## src/rtl/as2650_mem_pkg.sv

```systemverilog
// Shared defaults and the data-phase encoding for the AS2650 SRAM arbiter.
package as2650_mem_pkg;

   localparam int ADDR_W_DEF = 13;
   localparam int DATA_W_DEF = 8;

   // Which master's read data arrives from the SRAM in the current cycle.
   typedef enum logic [1:0] {
      IDLE   = 2'd0,
      CPU_RD = 2'd1,
      DMA_RD = 2'd2
   } phase_e;

endpackage

```

## src/rtl/as2650_prot_window.sv

```systemverilog
// CPU write-protect window: address comparator, registered violation pulse
// and saturating violation counter.
module as2650_prot_window #(
   parameter int ADDR_W = 13,
   parameter int CNT_W  = 8
) (
   input  logic              clk,
   input  logic              reset,
   input  logic              prot_en,
   input  logic              cpu_start,
   input  logic              cpu_rw,
   input  logic [ADDR_W-1:0] cpu_adr,
   input  logic [ADDR_W-1:0] prot_lo,
   input  logic [ADDR_W-1:0] prot_hi,
   output logic              blocked,
   output logic              prot_viol,
   output logic [CNT_W-1:0]  prot_cnt
);

   logic             viol_d, viol_q;
   logic [CNT_W-1:0] cnt_d, cnt_q;

   // An inverted window (lo > hi) can never satisfy both compares.
   always_comb begin
      blocked = prot_en & cpu_rw & (cpu_adr >= prot_lo) & (cpu_adr <= prot_hi);
      viol_d  = cpu_start & blocked;
      cnt_d   = cnt_q;
      if (viol_d && (cnt_q != '1)) begin
         cnt_d = cnt_q + 1'b1;
      end
   end

   always_ff @(posedge clk) begin
      if (reset) begin
         viol_q <= 1'b0;
         cnt_q  <= '0;
      end else begin
         viol_q <= viol_d;
         cnt_q  <= cnt_d;
      end
   end

   assign prot_viol = viol_q & ~reset;
   assign prot_cnt  = reset ? '0 : cnt_q;

endmodule

```

## src/rtl/as2650_mem_arbiter.sv

```systemverilog
// Single-port SRAM arbiter: the AS2650 CPU owns the first cycle of each memory
// operation, a DMA/loader master fills every other SRAM cycle.
module as2650_mem_arbiter
   import as2650_mem_pkg::*;
#(
   parameter int ADDR_W = ADDR_W_DEF,
   parameter int DATA_W = DATA_W_DEF,
   parameter int CNT_W  = 8
) (
   input  logic              clk,
   input  logic              reset,
   input  logic              cpu_opreq,
   input  logic              cpu_m_io,
   input  logic              cpu_rw,
   input  logic [ADDR_W-1:0] cpu_adr,
   input  logic [DATA_W-1:0] cpu_dout,
   output logic [DATA_W-1:0] cpu_din,
   input  logic              dma_req,
   input  logic              dma_we,
   input  logic [ADDR_W-1:0] dma_adr,
   input  logic [DATA_W-1:0] dma_wdata,
   output logic              dma_ack,
   output logic [DATA_W-1:0] dma_rdata,
   output logic              dma_rvalid,
   output logic              sram_en,
   output logic              sram_we,
   output logic [ADDR_W-1:0] sram_adr,
   output logic [DATA_W-1:0] sram_wdata,
   input  logic [DATA_W-1:0] sram_rdata,
   input  logic              prot_en,
   input  logic [ADDR_W-1:0] prot_lo,
   input  logic [ADDR_W-1:0] prot_hi,
   output logic              prot_viol,
   output logic [CNT_W-1:0]  prot_cnt
);

   phase_e            phase_d, phase_q;
   logic              opreq_d, opreq_q;
   logic [DATA_W-1:0] cpu_din_d, cpu_din_q;
   logic [DATA_W-1:0] dma_rdata_d, dma_rdata_q;
   logic              cpu_start;
   logic              blocked;

   as2650_prot_window #(
      .ADDR_W (ADDR_W),
      .CNT_W  (CNT_W)
   ) u_prot (
      .clk       (clk),
      .reset     (reset),
      .prot_en   (prot_en),
      .cpu_start (cpu_start),
      .cpu_rw    (cpu_rw),
      .cpu_adr   (cpu_adr),
      .prot_lo   (prot_lo),
      .prot_hi   (prot_hi),
      .blocked   (blocked),
      .prot_viol (prot_viol),
      .prot_cnt  (prot_cnt)
   );

   // DMA handshake: dma_req is held with stable we/adr/wdata until dma_ack;
   // an ack cycle consumes the request, and a read returns dma_rvalid with
   // dma_rdata exactly one cycle after its ack. There is no back-pressure.
   always_comb begin
      sram_en     = 1'b0;
      sram_we     = 1'b0;
      sram_adr    = '0;
      sram_wdata  = '0;
      dma_ack     = 1'b0;
      phase_d     = IDLE;
      opreq_d     = cpu_opreq;
      cpu_start   = cpu_opreq & cpu_m_io & ~opreq_q;

      if (reset) begin
         phase_d = IDLE;
      end else if (cpu_start) begin
         sram_en    = 1'b1;
         sram_we    = cpu_rw & ~blocked;
         sram_adr   = cpu_adr;
         sram_wdata = cpu_dout;
         if (!cpu_rw) phase_d = CPU_RD;
      end else if (dma_req) begin
         sram_en    = 1'b1;
         sram_we    = dma_we;
         sram_adr   = dma_adr;
         sram_wdata = dma_wdata;
         dma_ack    = 1'b1;
         if (!dma_we) phase_d = DMA_RD;
      end

      // Read data is passed through in its phase cycle and held afterwards.
      cpu_din_d   = (phase_q == CPU_RD) ? sram_rdata : cpu_din_q;
      dma_rdata_d = (phase_q == DMA_RD) ? sram_rdata : dma_rdata_q;
      cpu_din     = reset ? '0 : cpu_din_d;
      dma_rdata   = reset ? '0 : dma_rdata_d;
      dma_rvalid  = (phase_q == DMA_RD) & ~reset;
   end

   always_ff @(posedge clk) begin
      if (reset) begin
         phase_q     <= IDLE;
         opreq_q     <= 1'b0;
         cpu_din_q   <= '0;
         dma_rdata_q <= '0;
      end else begin
         phase_q     <= phase_d;
         opreq_q     <= opreq_d;
         cpu_din_q   <= cpu_din_d;
         dma_rdata_q <= dma_rdata_d;
      end
   end

endmodule

```

## config.mk

```make
export PLATFORM = asap7
export DESIGN_NAME = as2650_mem_arbiter
export DESIGN_NICKNAME = d
export VERILOG_FILES = /design/src/rtl/as2650_mem_pkg.sv /design/src/rtl/as2650_prot_window.sv /design/src/rtl/as2650_mem_arbiter.sv
export SDC_FILE = /design/constraint.sdc
export NUM_CORES = 1
export LEC_CHECK = 0
export BUFFER_PORTS_ARGS = -buffer_cell BUFx2_ASAP7_75t_R
export CAP_MARGIN = 10
export CORE_MARGIN = 1
export CORE_UTILIZATION = 47
export CORNER = BC
export DETAILED_ROUTE_END_ITERATION = 7
export GPL_TIMING_DRIVEN = 0
export PLACE_DENSITY = 0.87
export RECOVER_POWER = 25
export SLEW_MARGIN = 25
export SYNTH_ARGS = -nofsm -noshare
export SYNTH_HDL_FRONTEND = slang
export SYNTH_SLANG_ARGS = --single-unit
```

## constraint.sdc

```tcl
# times in ps, capacitances in fF
create_clock -name clk -period 310 [get_ports clk]
set_clock_uncertainty 20 [all_clocks]
set_input_delay 31 -clock clk [delete_from_list [all_inputs] [get_ports clk]]
set_output_delay 31 -clock clk [all_outputs]
set_load 1 [all_outputs]
```

* After elaboration in Yosys (flattened, before gate mapping)
Cells that the tools add are included.
Operators by class: bitwise operators 12, magnitude comparators 2, add/sub/neg operators 1, equality and inequality tests 3, muxes and demuxes 23, reduce and logical (&&, ||, !) cells 1
Operator list (number):
- $mux W8 | 8
- $mux W13 | 3
- $ge A13 B13 Y1 | 1
- $le A13 B13 Y1 | 1
- $and A1 B1 Y1 | 9
- $mux W1 | 9
- $add A8 B1 Y8 const B | 1
- $ne A8 B8 Y1 const B | 1
- $mux W2 | 3
- $not A1 Y1 | 3
- $eq A2 B1 Y1 const B | 1
- $eq A2 B2 Y1 const B | 1
- $logic_and A1 B1 Y1 | 1
Storage, ports and cells: register bits 28, bits of input ports 84, word-level logic and storage cells 48, output and inout port bits 50

* Longest topological paths before layout
word-level depth 7, gate-level depth with buffers 8, depth with buffers taken out 7

* Modules after synthesis
Synthesis repeated with hierarchy kept, for this count alone.
Second synthesis, totals: cells, all modules 328, area, all modules 36.450 µm²
Modules (own cells, without submodules):
- as2650_prot_window | instances 1, cells each 164, area an instance 18.385 µm², sequential area each 2.624 µm²
- as2650_mem_arbiter | instances 1, cells each 164, area an instance 18.065 µm², sequential area each 5.540 µm²

* Worst setup path before layout
Ideal clock, no wire load.
kind register -> register, start point register u_prot.cnt_q[0], end point register u_prot.cnt_q[4], setup time 15.2 ps, arrival 190.9 ps, cell stages (with the launch flop) 9, path slack 83.9 ps, period minus slack after synthesis 226.1 ps, required time 274.8 ps, path buffers 1, cells stage by stage DFFHQNx1 > BUFx6f > OR5x1 > OR3x1 > OAI21x1 > OR5x1 > INVx1 > AND5x1 > AO21x1
Between the ends: cells in the longest elaborated chain, start to end 2, elaborated cells between the ends (all ways) 3, classes of those cells 1 x add/sub; 1 x eq/ne; 1 x reduce/logical
RTL lines:
- from (decl) | RTL line as2650_prot_window.sv:21 | logic [CNT_W-1:0] cnt_d, cnt_q;
- from (signal assigned) | RTL line as2650_prot_window.sv:39 | cnt_q <= cnt_d;
- branches (longest 2 deep; another with $add A8 B1 Y8)
Parallel ways; which one is timed is not known. A chain may end at the register's enable or synchronous reset.

* Worst setup path in the final report
start point input cpu_adr[10], end point output sram_we
Between the ends: cells in the longest elaborated chain, start to end 7, elaborated cells between the ends (all ways) 8, classes of those cells 2 x order compare; 2 x mux; 4 x bitwise
RTL lines:
- from (decl) | RTL line as2650_mem_arbiter.sv:15 | input logic [ADDR_W-1:0] cpu_adr,
- $ge A13 B13 Y1 | RTL line as2650_prot_window.sv:25 | blocked = prot_en & cpu_rw & (cpu_adr >= prot_lo) & (cpu_adr <= prot_hi);
- $and A1 B1 Y1 | RTL line as2650_prot_window.sv:25
- $and A1 B1 Y1 * | RTL line as2650_prot_window.sv:25
- $not A1 Y1 * | RTL line as2650_mem_arbiter.sv:78 | sram_we = cpu_rw & ~blocked;
- $and A1 B1 Y1 * | RTL line as2650_mem_arbiter.sv:78
- $mux W1 * | RTL line as2650_mem_arbiter.sv:76 | end else if (cpu_start) begin
- $mux W1 * | RTL line as2650_mem_arbiter.sv:74 | if (reset) begin
- to (decl) | RTL line as2650_mem_arbiter.sv:26 | output logic sram_we,
Mark *: on every way between the ends. The rest lies on a longest branch, timed or not.

==> impl_metrics.py <==
metrics = {
    "synth": {
        "ys.flop_type": "DFFHQNx1",
        "synth_compound_area_frac": 0.355,
        "syn_nets": 337,
        "synthArstFlopShare": 0,
        "synth_top_area_frac": 0.258,
        "yosysSeqAreaShare": 0.258,
        "netlist-cell-type-count": 36,
        "yosysMostFrequentCell": "INVx1",
        "syn_inst": 253,
        "synthXorXnorAreaFrac": 0.103,
        "synth.avg_cell_area_sq_um": 0.125,
        "synthAdderAreaFrac": 0.00830,
        "synth_comb_area_leader": "compound AO/OA/AOI/OAI gates",
        "yosys.area.top_type": "DFFHQNx1",
        "synth_warnings": 1,
        "synth.area.top_cells": "DFFHQNx1 26%, AO32x1 8.1%, OA211x2 8.1%",
        "synthSimpleGateAreaFrac": 0.197,
        "synth_commonest_cells": "30 x INVx1, 28 x DFFHQNx1, 22 x AO32x1, 22 x OA211x2, 20 x NAND2x1",
        "synth-seq-cells": 28,
        "syn_area_sq_um": 31.6,
    },
    "floorplan": {
        "io_pins": 134,
        "die_h_um": 10.2,
        "initial_core_util": 0.479,
        "core.rowCount": 30,
        "die_w_um": 10.2,
        "die-area_sq_um": 104,
        "core_area_sq_um": 66.0,
    },
    "cells_and_area": {
        "utilization": 0.671,
        "drive_above_1_share": 0.579,
        "nets": 489,
        "syn_to_final_growth_pct": 40.3,
        "antennaDiodeCount": 0,
        "fillers": 376,
    },
    "timing": {
        "clock.fmax_ghz": 3.72,
        "post-route-min-period_ps": 269,
        "finalHoldViolCount": 0,
        "rsz0062_at_grt": "false",
        "tns_ps": 0,
        "holdWs_ps": 4.87,
        "max_slew_margin": 0.820,
        "finalCritPeriodShare": 0.866,
        "worstMarginPinSlew_ps": 57.7,
        "slew_violations": 0,
        "setup_viol": 0,
    },
    "power": {
        "power_switching_share": 0.297,
        "peakVddDrop_uv": 1750,
        "powerDensity_nw_per_um2": 7410,
        "internal_power_uw": 231,
        "seqPwrFrac": 0.432,
        "p_comb_frac": 0.381,
        "p_sw_uw": 97.7,
        "clkPwrFrac": 0.187,
        "leakage_nw": 27.2,
    },
    "worst_setup_path": {
        "r2r_cells": 8,
        "cp.arrival_ps": 218,
        "critical_path_class": "in -> out",
        "r2r_start": "u_prot.cnt_q[0]",
        "reg2reg_to": "u_prot.cnt_q[4]",
        "critPathMaxFanout": 7,
        "r2r_slack_ps": 72,
        "startpoint": "cpu_adr[10]",
        "setup.worst_path.end_class": "primary output",
        "start_kind": "primary input",
        "required_ps": 259,
    },
    "clock_network": {
        "cts_buffer_depth": 2,
        "clock_sinks": 28,
        "post_cts_resized": 0,
        "cts_tree": "built",
        "cts_setup_buffers": 0,
        "cts_buffers": 3,
        "cts-root-buf": "BUFx2",
        "htreeDepth": 1,
        "clk_latency_ps": 39,
        "clk_pin_slew_ps": 33,
    },
    "global_routing": {
        "grt_pass1_vias": 3074,
        "grt_max_degree": 16,
        "grtUsageTotal": 0.0981,
        "grt_pass1_wl_mm": 1.33,
        "overflow": 0,
    },
    "hold_path": {
        "hold_start": "sram_rdata[0]",
        "whs_endpoint": "cpu_din_q[0]",
        "hp-class": "in -> reg",
        "whs_path_depth": 3,
    },
    "place": {
        "globalplace.congestion": 0.556,
        "hpwl_um": 709,
        "io_buffers": 133,
    },
    "detailed_routing": {
        "wl_per_cell_um": 1.82,
        "drc": 0,
        "viasPerCell": 6.79,
        "finalWirelength_um": 845,
        "vias": 3152,
        "dr.pass1.iters": 4,
        "ant_nets": 0,
        "drt-initial-drc-count": 83,
    },
    "status": {
        "status": "finished clean",
    },
    "flow_run": {
        "max_cap_viol_count": 0,
    },
}
==> cell type report <==
type / instances / area, sq um / area share
Tap cell: 60 / 1.75 / 0.0395
Multi-Input combinational cell: 180 / 21.0 / 0.473
Timing Repair Buffer: 147 / 10.7 / 0.242
Buffer: 14 / 1.02 / 0.0230
Inverter: 31 / 1.37 / 0.0309
Sequential cell: 28 / 8.16 / 0.184
Clock buffer: 4 / 0.335 / 0.00756
==> flip-flops by register name, indices dropped and copies added, names as in the netlist <==
signal / flops
dma_rdata_q: 8
u_prot.viol_q: 1
phase_q: 2
opreq_q: 1
cpu_din_q: 8
u_prot.cnt_q: 8
==> cell usage in the layout, fill, tap and decap left out, types with 6 or more instances in the layout <==
master    instances
INVx1            30
NOR2x1           11
OA21x2            8
AND2x2            8
OR3x1             8
DFFHQNx1         28
NAND2x1          20
AO21x1            9
BUFx2           164
XNOR2x2          15
OA211x2          22
AND3x1            6
AO32x1           22
==> routing by layer <==
metal	track usage	routed length [um]
M2	0.193	251
M3	0.197	396
M4	0.0525	135
M5	0.0384	60
M6	0	0
M7	0	0
==> worst max path at each step <==
stage / to / slack [ps] / cells after the start
floorplan: u_prot.cnt_q[4] / 84 / 8
global placement: sram_we / 43 / 9
detailed placement: sram_we / 42 / 9
CTS: sram_we / 42 / 9
global route: sram_wdata[3] / 34 / 6
finish: sram_we / 41 / 9
==> per-stage QoR <==
step | std cells | instance area, sq um | total power [mW] | setup slack, ps
2_1_floorplan | 253 | 31.6 | 0.218 | 83.9
3_3_place_gp | 446 | 43.1 | 0.267 | 42.8
3_5_place_dp | 446 | 43.1 | 0.268 | 42.0
4_1_cts | 464 | 44.4 | 0.329 | 41.8
5_1_grt | 464 | 44.3 | 0.337 | 33.7
6_report | 464 | 44.3 | 0.329 | 41.4
==> power groups by stage <==
stage | clock network, mW | logic [mW] | registers [mW]
after CTS | 0.0615 | 0.125 | 0.142
final | 0.0615 | 0.125 | 0.142
after global placement | 0 | 0.120 | 0.147
after detailed placement | 0 | 0.121 | 0.147
after floorplan | 0 | 0.0710 | 0.147
after global routing | 0.0647 | 0.131 | 0.142
==> repair_timing <==
action,in CTS,in global routing
endpoints found under the hold margin,19,0
setup endpoints to repair,0,0
hold buffers,14,0
==> worst max-delay path: stages <==
cell,delay (ps)
BUFx2,17
XNOR2x2,27
AND4x1,15
OA211x2,30
OA21x2,15
OA31x2,23
OA211x2,25
AO21x1,17
BUFx2,14
==> kinds of logic (layout without fill, tap and decap cells) <==
kind of cell    count (synthesis)  count (layout)
buf+inv                        45             196
simple gates                   68              68
flops                          28              28
compound gates                 90              90
fa+ha+maj                       2               2
xor+xnor                       20              20
No activity file was read; power rests on OpenSTA's default activity.
